File: src/rtl/dmem_arb_pkg.sv
// Shared definitions for the data-memory arbiter.
//   state_e          : arbiter FSM states
//   OWN_CORE/OWN_HOST: encoding of the owner output
//   ADDR_W_DEF/DATA_W_DEF : default bus widths
package dmem_arb_pkg;

  typedef enum logic [1:0] {
    IDLE  = 2'd0,
    GRANT = 2'd1,
    RESP  = 2'd2
  } state_e;

  localparam logic OWN_CORE = 1'b0;
  localparam logic OWN_HOST = 1'b1;

  localparam int ADDR_W_DEF = 32;
  localparam int DATA_W_DEF = 32;

endpackage

File: src/rtl/dmem_arb_starve_ctr.sv
// Host starvation counter for dmem_arbiter (built only with
// DMEM_ARB_STARVE_GUARD_EN).
//   clk, rst   : clock, async active-low reset
//   arb        : an IDLE arbitration is taking place this cycle
//   host_req   : host is requesting
//   host_win   : host wins this arbitration
//   force_host : host has lost STARVE_MAX times; it wins the next arbitration
module dmem_arb_starve_ctr #(
  parameter int STARVE_MAX = 8
) (
  input  logic clk,
  input  logic rst,
  input  logic arb,
  input  logic host_req,
  input  logic host_win,
  output logic force_host
);

  localparam int CW = $clog2(STARVE_MAX + 1);

  logic [CW-1:0] cnt;

  // Saturates at STARVE_MAX; a host grant always clears it.
  always_ff @(posedge clk or negedge rst) begin
    if (!rst)                                  cnt <= '0;
    else if (arb && host_win)                  cnt <= '0;
    else if (arb && host_req && !force_host)   cnt <= cnt + 1'b1;
  end

  assign force_host = (cnt == CW'(STARVE_MAX));

endmodule

File: src/rtl/dmem_arbiter.sv
// Two-requester arbiter for the single-port, word-addressed data memory
// (one-cycle synchronous read). Core has fixed priority; the host/debug port
// gets the memory when the core is idle. Each access takes IDLE -> GRANT ->
// RESP; the requester's ack pulses in RESP with read data alongside.
// Optional: DMEM_ARB_STARVE_GUARD_EN enables a host starvation guard.
//   clk, rst                  : clock, async active-low reset
//   core_req/we/addr/wdata    : core request (held until core_ack)
//   core_ack/rdata/stall      : core completion, read data, stall
//   host_req/we/addr/wdata    : host request (held until host_ack)
//   host_ack/rdata            : host completion, read data
//   mem_addr/we/wdata, mem_rdata : memory port
//   busy, owner               : FSM not idle; last grant (0 core, 1 host)
module dmem_arbiter
  import dmem_arb_pkg::*;
#(
  parameter int ADDR_W     = ADDR_W_DEF,
  parameter int DATA_W     = DATA_W_DEF,
  parameter int STARVE_MAX = 8
) (
  input  logic              clk,
  input  logic              rst,
  input  logic              core_req,
  input  logic              core_we,
  input  logic [ADDR_W-1:0] core_addr,
  input  logic [DATA_W-1:0] core_wdata,
  output logic              core_ack,
  output logic [DATA_W-1:0] core_rdata,
  output logic              core_stall,
  input  logic              host_req,
  input  logic              host_we,
  input  logic [ADDR_W-1:0] host_addr,
  input  logic [DATA_W-1:0] host_wdata,
  output logic              host_ack,
  output logic [DATA_W-1:0] host_rdata,
  output logic [ADDR_W-1:0] mem_addr,
  output logic              mem_we,
  output logic [DATA_W-1:0] mem_wdata,
  input  logic [DATA_W-1:0] mem_rdata,
  output logic              busy,
  output logic              owner
);

  state_e            state, state_nxt;
  logic              owner_nxt;
  logic              arb, host_win, force_host;
  logic [DATA_W-1:0] core_rdata_q, host_rdata_q;

  assign arb = (state == IDLE) && (core_req || host_req);

`ifdef DMEM_ARB_STARVE_GUARD_EN
  dmem_arb_starve_ctr #(.STARVE_MAX(STARVE_MAX)) u_starve (
    .clk       (clk),
    .rst       (rst),
    .arb       (arb),
    .host_req  (host_req),
    .host_win  (host_win),
    .force_host(force_host)
  );
`else
  localparam int unused_starve_max = STARVE_MAX;
  assign force_host = 1'b0;
`endif

  assign host_win = host_req && (!core_req || force_host);

  // FSM next state / owner
  always_comb begin
    state_nxt = state;
    owner_nxt = owner;
    case (state)
      IDLE:  if (arb) begin
               state_nxt = GRANT;
               owner_nxt = host_win ? OWN_HOST : OWN_CORE;
             end
      GRANT: state_nxt = RESP;
      RESP:  state_nxt = IDLE;
      default: state_nxt = IDLE;
    endcase
  end

  always_ff @(posedge clk or negedge rst) begin
    if (!rst) begin
      state <= IDLE;
      owner <= OWN_CORE;
    end else begin
      state <= state_nxt;
      owner <= owner_nxt;
    end
  end

  // Memory port is loaded at the arbitration edge so it is stable through
  // GRANT; address/data then hold, the write strobe lasts only GRANT.
  always_ff @(posedge clk or negedge rst) begin
    if (!rst) begin
      mem_addr  <= '0;
      mem_wdata <= '0;
      mem_we    <= 1'b0;
    end else if (arb) begin
      mem_addr  <= host_win ? host_addr  : core_addr;
      mem_wdata <= host_win ? host_wdata : core_wdata;
      mem_we    <= host_win ? host_we    : core_we;
    end else begin
      mem_we    <= 1'b0;
    end
  end

  // Read data is valid in RESP straight from memory; the register keeps it
  // afterwards until the same requester's next ack.
  always_ff @(posedge clk or negedge rst) begin
    if (!rst) begin
      core_rdata_q <= '0;
      host_rdata_q <= '0;
    end else if (state == RESP) begin
      if (owner == OWN_HOST) host_rdata_q <= mem_rdata;
      else                   core_rdata_q <= mem_rdata;
    end
  end

  assign core_ack   = (state == RESP) && (owner == OWN_CORE);
  assign host_ack   = (state == RESP) && (owner == OWN_HOST);
  assign core_rdata = core_ack ? mem_rdata : core_rdata_q;
  assign host_rdata = host_ack ? mem_rdata : host_rdata_q;
  assign core_stall = core_req && !core_ack;
  assign busy       = (state != IDLE);

endmodule

File: config.mk
export PLATFORM = ihp-sg13g2
export DESIGN_NAME = dmem_arbiter
export DESIGN_NICKNAME = d
export VERILOG_FILES = /design/src/rtl/dmem_arb_pkg.sv /design/src/rtl/dmem_arb_starve_ctr.sv /design/src/rtl/dmem_arbiter.sv
export SDC_FILE = /design/constraint.sdc
export NUM_CORES = 1
export LEC_CHECK = 0
export CORE_ASPECT_RATIO = 1.5
export CORE_MARGIN = 20
export CORE_UTILIZATION = 35
export DETAILED_ROUTE_END_ITERATION = 8
export DONT_BUFFER_PORTS = 1
export HOLD_SLACK_MARGIN = 0.02
export REMOVE_ABC_BUFFERS = 1
export SLEW_MARGIN = 20
export SYNTH_ARGS = -nofsm -noshare
export SYNTH_HDL_FRONTEND = slang
export SYNTH_SLANG_ARGS = --single-unit
File: constraint.sdc
create_clock -name clk -period 1 [get_ports clk]
set_input_delay 0.1 -clock clk [delete_from_list [all_inputs] [get_ports clk]]
set_output_delay 0.1 -clock clk [all_outputs]
set_load 0.05 [all_outputs]
## After elaboration in Yosys (flattened, before gate mapping)

Index checks and enable logic that the tools add are counted.

- Input port bits: 166
- Register bits after elaboration: 132
- Logic and storage cells: 33

- Bitwise operators: 1
- Equal/unequal tests: 3
- Reduce and logical (&&, ||, !) cells: 13
- Multiplexer cells: 9

Operators by type and width:

| operator | count |
|---|---|
| $mux 32 | 4 |
| $reduce_and 2->1 | 3 |
| $logic_and 1x1->1 | 5 |
| $pmux 2 s2 | 1 |
| $mux 1 | 3 |
| $eq 2x1->1 const B | 1 |
| $eq 2x2->1 const B | 1 |
| $logic_not 1->1 | 2 |
| $logic_not 2->1 | 1 |
| $mux 2 | 1 |
| $ne 2x2->1 const B | 1 |
| $reduce_bool 2->1 | 1 |
| $logic_or 1x1->1 | 1 |
| $not 1->1 | 1 |

## Depth between registers and ports, before layout

Gate-level depths: netlist of the first run.

- Depth in word-level cells: 4
- Gate-level depth with buffers: 5
- Mapped depth without buffers: 3

## Worst setup path before layout of the first run

Ideal clock, no wire load.

- Path kind: register to register
- Start: register state[1]
- End: register core_rdata_q[23]
- Library setup time: 0.172 ns
- Stages on the path, launching flop included: 6
- Slack: -0.085 ns
- Data arrival time: 0.912 ns
- Buffers on the path: 2
- Cells stage by stage: dfrbpq_1 > nor2b_1 > nor2b_2 > buf_8 > buf_8 > mux2_1

- Longest elaborated chain between the ends: 2

Ends and longest elaborated chain:

| what | line | text |
|---|---|---|
| from (decl) | dmem_arbiter.sv:43 | `state_e state, state_nxt;` |
| from (signal assigned) | dmem_arbiter.sv:86 | `state <= state_nxt;` |
| $eq 2x2->1 | dmem_arbiter.sv:113 | `end else if (state == RESP) begin` |
| $reduce_and 2->1 (no source line) | - |  |
| to (signal assigned) | dmem_arbiter.sv:115 | `else core_rdata_q <= mem_rdata;` |
| to (decl) | dmem_arbiter.sv:46 | `logic [DATA_W-1:0] core_rdata_q, host_rdata_q;` |

No other way between the ends.
A chain may end at the register's enable or synchronous reset.

## Worst setup path in the final report of the first run

- Start: register state[1]
- End: output host_rdata[27]

- Longest elaborated chain between the ends: 3

Ends and longest elaborated chain:

| what | line | text |
|---|---|---|
| $eq 2x2->1 | dmem_arbiter.sv:120 | `assign host_ack = (state == RESP) && (owner == OWN_HOST);` |
| $logic_and 1x1->1 | dmem_arbiter.sv:120 |  |
| $mux 32 | dmem_arbiter.sv:122 | `assign host_rdata = host_ack ? mem_rdata : host_rdata_q;` |
| to (decl) | dmem_arbiter.sv:34 | `output logic [DATA_W-1:0] host_rdata,` |

No other way between the ends.

==> results.sh, run 1 <==
export IMPL_wl_per_cell_um=41.1
export IMPL_cts_buffers=49
export IMPL_grt_pass1_vias=4927
export IMPL_wl_metal4_mm=1.77
export IMPL_busiest_layer="Metal2"
export IMPL_peakVddDrop_v=0.0133
export IMPL_vias=4810
export IMPL_antenna_found_initial=0
export IMPL_required_ns=0.90
export IMPL_worst_pin_slew_ns=0.266
export IMPL_fillers=1222
export IMPL_worst_path_buf_inv=4
export IMPL_cap_viol_max_count=0
export IMPL_holdWs_ns=-0.146
export IMPL_fmax_ghz=0.710
export IMPL_critPathMostFrequentCell="buf_8"
export IMPL_critPathTopFamily="buffers and inverters"
export IMPL_portBuffers=0
export IMPL_cp_num_cells=7
export IMPL_synthesis_area_mm2=0.0106
export IMPL_synthFlopType="dfrbpq_1"
export IMPL_antenna_cells=0
export IMPL_critPathLaunchType="flop"
export IMPL_n_tap_cell=0
export IMPL_grt_metal2_usage_pct=22.9
export IMPL_grt_ovfl_total=0
export IMPL_hp_class="primary input to asynchronous set/reset pin"
export IMPL_crit_chain="nor2b_2 > buf_1 > nand2_2 > buf_8 > buf_16 > mux2_1 > buf_8"
export IMPL_post_synth_num_cell_types=14
export IMPL_ios=300
export IMPL_clk_path_buf_depth=3
export IMPL_synth_area_leaders="dfrbpq_1, mux2_1, buf_16, buf_8, buf_4"
export IMPL_initial_core_util_pct=36.0
export IMPL_rsz0062_at_grt="yes"
export IMPL_cts_sinks=132
export IMPL_firstDrtPassIters=4
export IMPL_nets=969
export IMPL_drc_errors=0
export IMPL_setup_viol=122
export IMPL_core_area_mm2=0.0295
export IMPL_crit_path_max_incr_delay_ns=0.18
export IMPL_leakage_nw=975
export IMPL_path_clk_slew_ns=0.02
export IMPL_routed_wl_mm=33.1
export IMPL_num_rows=55
export IMPL_postSynthAreaPerCell_um2=29.4
export IMPL_syn_inst=362
export IMPL_worstSetupPathType="flop to primary output"
export IMPL_synth_seq_cells=132
export IMPL_grt_metal4_usage_pct=0.259
export IMPL_metal2_length_mm=17.7
export IMPL_setup_slack_ns=-0.408
export IMPL_drive_gt1_share_pct=22.7
export IMPL_cts_tree="done"
export IMPL_endpoint_kind="primary output"
export IMPL_maxSlewHeadroom_pct=89.4
export IMPL_arrival_ns=1.31
export IMPL_die_w_um=182
export IMPL_hold_viol_final=132
export IMPL_pwr_density_cell_mw_per_mm2=1880
export IMPL_avgViaCountPerCell=5.98
export IMPL_finalClockSkew_ns=0.00482
export IMPL_grt_first_pass_wirelength_mm=43.5
export IMPL_final_cells=805
export IMPL_gp_congestion=0.653
export IMPL_violations="hold timing, fanout limit, setup timing"
export IMPL_fin_util_pct=61.3
export IMPL_drv_fanout=1
export IMPL_period_minus_slack_ns=1.41
export IMPL_crit_slowest_cell="mux2_1"
export IMPL_wl_metal3_mm=13.6
export IMPL_die_area_mm2=0.0462
export IMPL_root_buffer="buf_8"
export IMPL_status="complete, but fails checks"
export IMPL_first_iter_violations=293
export IMPL_cts_max_level=5
export IMPL_grt_max_degree=133
export IMPL_place_inst=529
export IMPL_final_max_slew_viol_count=0
export IMPL_r2r_cells=7
export IMPL_gr_usage_all_layers_pct=8.69
export IMPL_synth_common_cells="mux2_1, dfrbpq_1, buf_4, buf_8"
export IMPL_synth_most_common_cell="mux2_1"
export IMPL_ys_seq_area_share_pct=60.8
export IMPL_use_metal3_pct=12.7
export IMPL_ys_warn_count=1
export IMPL_hpwlAfterDp_mm=20.2
export IMPL_cp_max_fo=6
export IMPL_ant_nets=0
export IMPL_area_growth_syn_to_layout_pct=70.2
export IMPL_synth_top_area_share_pct=60.8
export IMPL_clk_latency_ns=0.36
export IMPL_synth_top_cell_by_area="dfrbpq_1"
export IMPL_period_share_pct=141
export IMPL_dieHeight_um=253
==> report_power, final <==
group	internal [mW]	total, mW	switching (mW)
clock	4.74	6.70	1.95
combinational	7.47	15.7	8.26
sequential	10.8	11.6	0.808
==> routing by layer <==
metal   share of wire, %  vias up
Metal5                 0        -
Metal4               5.4        0
Metal3                41      179
Metal2                53     2336
Metal1                 -     2295
==> flip-flops by register name (all words and copies together) (netlist names) <==
register / flops
mem_wdata: 32
core_rdata_q: 32
state: 2
mem_addr: 32
mem_we: 1
host_rdata_q: 32
owner: 1
==> cell type report <==
type,instances,area (um^2),area share [%]
inverter,2,14.5,0.0802
multi-input combinational,206,3640,20.1
timing repair buffer,412,6450,35.6
sequential,132,6470,35.7
clock inverter,4,21.8,0.120
clock buffer,49,1500,8.31
==> through the flow <==
step	TNS, ns	area [um^2]	total power, mW	worst slack (ns)
after global placement	-6.11	13000	25.3	-0.0967
after floorplan	-133.18	10100	19.6	-0.761
after CTS	-32.37	17100	33.3	-0.425
after global routing	-36.06	18100	35.2	-0.506
after detailed placement	-10.59	13000	25.5	-0.260
final	-25.42	18100	34.1	-0.408
==> layout by cell type (no fill, tap or decap) <==
cell             n
inv_1            4
buf_8          121
nor2b_1          4
buf_16          29
nor2b_2          4
mux2_1         184
dfrbpq_1       132
nor4_1           1
nand2_2          1
buf_2           14
a21oi_1          2
nor2_1           1
dlygate4sd3_1  162
dlygate4sd1_1    1
inv_2            2
buf_1          131
nor2_2           1
mux2_2           8
buf_4            3
==> kinds of logic (layout without fill, tap and decap cells) <==
family                 count (synthesis)  in the layout  synth area share [%]
muxes                                192            192                  32.8
DFF                                  132            132                  60.8
buffers and inverters                 24            467                  5.10
and+or+nand+nor                       12             12                  1.13
AOI/OAI and AO/OA                      2              2                 0.171
==> final timing paths <==
check	to	slack, ns	start
max	host_rdata[27]	-0.41	state[1]$_DFFE_PN0P_
min	mem_addr[16]$_DFFE_PN0P_	-0.15	rst
max reg2reg	core_rdata_q[17]$_DFFE_PN0P_	-0.10	state[1]$_DFFE_PN0P_
min reg2reg	mem_addr[22]$_DFFE_PN0P_	0.31	mem_addr[22]$_DFFE_PN0P_
max in group asynchronous	host_rdata_q[8]$_DFFE_PN0P_	1.06	rst
min in group clk	mem_addr[19]$_DFFE_PN0P_	0.02	host_addr[19]
==> what timing repair did <==
| item | in CTS | in global routing |
|---|---|---|
| endpoints found under the hold margin | 201 | 123 |
| setup endpoints to repair | 169 | 183 |
| pin swaps | 1 | 1 |
| setup buffers | 40 | 27 |
| hold buffers | 125 | 38 |
| resized for setup | 29 | 36 |
No activity file was read; power rests on OpenSTA's default activity.
==> run 2, diff against run 1 <==
- CORE_UTILIZATION: 35 -> 45
- CTS_CLUSTER_DIAMETER: not set -> 120
- clock period: 1 -> 1.7 ns (I/O delays scaled with it)
==> results.sh, run 2 (synthesis results as in run 1) <==
export IMPL_antenna_cells=0
export IMPL_worstSetupPathType="flop to primary output"
export IMPL_clk_path_buf_depth=3
export IMPL_initial_core_util_pct=45.8
export IMPL_core_area_mm2=0.0232
export IMPL_final_common_cell="mux2_1"
export IMPL_grt_ovfl_total=0
export IMPL_place_inst=390
export IMPL_die_area_mm2=0.0378
export IMPL_endpoint_kind="primary output"
export IMPL_first_iter_violations=115
export IMPL_gp_congestion=0.670
export IMPL_grt_first_pass_wirelength_mm=34.4
export IMPL_switchingPower_mw=5.65
export IMPL_avgViaCountPerCell=6.69
export IMPL_crit_path_max_incr_delay_ns=0.29
export IMPL_r2r_start="state[0]$_DFFE_PN0P_"
export IMPL_fin_util_pct=59.0
export IMPL_grt_pass1_vias=3925
export IMPL_leakage_nw=747
export IMPL_antenna_found_initial=0
export IMPL_cp_max_fo=8
export IMPL_grt_metal2_usage_pct=19.0
export IMPL_cts_tree="done"
export IMPL_worst_path_buf_inv=2
export IMPL_grt_metal4_usage_pct=0.0946
export IMPL_final_cells=528
export IMPL_cts_sinks=132
export IMPL_power_internal_mw=11.1
export IMPL_drv_fanout=1
export IMPL_busiest_layer="Metal2"
export IMPL_status="complete, but fails checks"
export IMPL_crit_end="core_rdata[27]"
export IMPL_crit_slowest_cell="mux2_2"
export IMPL_worst_pin_slew_ns=0.306
export IMPL_pwr_density_cell_mw_per_mm2=1230
export IMPL_maxSlewHeadroom_pct=87.8
export IMPL_p_comb_share_pct=27.7
export IMPL_setup_viol=0
export IMPL_num_rows=49
export IMPL_root_buffer="buf_8"
export IMPL_use_metal3_pct=15.3
export IMPL_layout_common_cells="mux2_1, dfrbpq_1, dlygate4sd3_1"
export IMPL_violations="hold timing, fanout limit"
export IMPL_hpwlAfterDp_mm=18.2
export IMPL_critPathLaunchType="flop"
export IMPL_fillers=1042
export IMPL_nets=692
export IMPL_multiInputGateArea_mm2=0.00365
export IMPL_r2r_cells=5
export IMPL_ant_nets=0
export IMPL_firstDrtPassIters=6
export IMPL_wl_per_cell_um=47.2
export IMPL_peakVddDrop_v=0.0163
export IMPL_drive_gt1_share_pct=18.6
export IMPL_fmax_ghz=0.628
export IMPL_die_w_um=165
export IMPL_cap_viol_max_count=0
export IMPL_n_tap_cell=0
export IMPL_rsz0062_at_grt="no"
export IMPL_hp_class="primary input to asynchronous set/reset pin"
export IMPL_holdWs_ns=-0.0581
export IMPL_seqCellArea_mm2=0.00647
export IMPL_final_max_slew_viol_count=0
export IMPL_gr_usage_all_layers_pct=8.53
export IMPL_cts_buffers=49
export IMPL_drc_errors=0
export IMPL_critPathTopFamily="simple AND/OR/NAND/NOR gates"
export IMPL_path_clk_slew_ns=0.02
export IMPL_crit_chain="nor2b_1 > nor2b_2 > buf_8 > buf_2 > mux2_2"
export IMPL_cp_num_cells=5
export IMPL_ios=300
export IMPL_area_growth_syn_to_layout_pct=28.8
export IMPL_routed_wl_mm=24.9
export IMPL_period_share_pct=93.7
export IMPL_grt_max_degree=81
export IMPL_vias=3531
export IMPL_period_minus_slack_ns=1.59
export IMPL_hold_viol_final=45
export IMPL_finalClockSkew_ns=0.00844
export IMPL_required_ns=1.53
export IMPL_sequentialPowerShare_pct=49.0
export IMPL_r2r_setup_slack_ns=0.44
export IMPL_dieHeight_um=228
export IMPL_crit_start="state[1]$_DFFE_PN0P_"
export IMPL_reg2reg_to="mem_addr[4]$_DFFE_PN0P_"
export IMPL_portBuffers=0
export IMPL_clock_power_share_pct=23.4
export IMPL_arrival_ns=1.42
export IMPL_switching_share_pct=33.7
export IMPL_clk_latency_ns=0.36
export IMPL_cts_max_level=5
-- run 2: per-layer routing --
layer / part of all wire (%) / vias to the layer above / routed length (um)
Metal3: 50 / 46 / 12600
Metal2: 49 / 1745 / 12100
Metal5: 0.012 / - / 3
Metal4: 0.99 / 4 / 248
Metal1: - / 1736 / -
-- run 2: how the worst min path moves through the flow --
stage	endpoint	cells after the start	slack (ns)	start
floorplan	owner$_DFFE_PN0P_	1	0.24	core_req
global placement	state[1]$_DFFE_PN0P_	1	0.26	state[1]$_DFFE_PN0P_
detailed placement	owner$_DFFE_PN0P_	1	0.26	core_req
CTS	mem_wdata[18]$_DFFE_PN0P_	0	0.02	rst
global route	mem_wdata[18]$_DFFE_PN0P_	0	0.02	rst
finish	mem_wdata[18]$_DFFE_PN0P_	0	-0.06	rst
-- run 2: layout make-up --
class / instances / area share, %
Sequential cell: 132 / 47.2
Multi-Input combinational cell: 206 / 26.6
Timing Repair Buffer: 135 / 14.9
Clock buffer: 49 / 11.0
Clock inverter: 4 / 0.159
Inverter: 2 / 0.0795
-- run 2: what timing repair did --
item	in CTS	in global routing
pin swaps	0	0
gates resized for setup	3	10
setup buffers	1	0
hold buffers	65	9
setup endpoints to repair	33	15
hold endpoints to repair	93	7
-- run 2: metrics by stage --
step,setup TNS (ns),setup slack (ns),power [mW],instance area (um^2)
6_report,0,0.108,16.8,13700
5_1_grt,0,0.00111,17.4,13700
4_1_cts,0,0.0503,16.8,13500
3_5_place_dp,0,0.246,12.7,10900
3_3_place_gp,0,0.292,12.7,10900
2_1_floorplan,-6.40,-0.0976,11.5,10100
-- run 2: power groups by stage --
stage / clock [mW] / sequential, mW / combinational (mW)
after floorplan: 0 / 7.97 / 3.53
after global placement: 0 / 8.25 / 4.42
after detailed placement: 0 / 8.24 / 4.50
after CTS: 3.96 / 8.25 / 4.63
after global routing: 4.11 / 8.35 / 4.89
final: 3.92 / 8.21 / 4.64
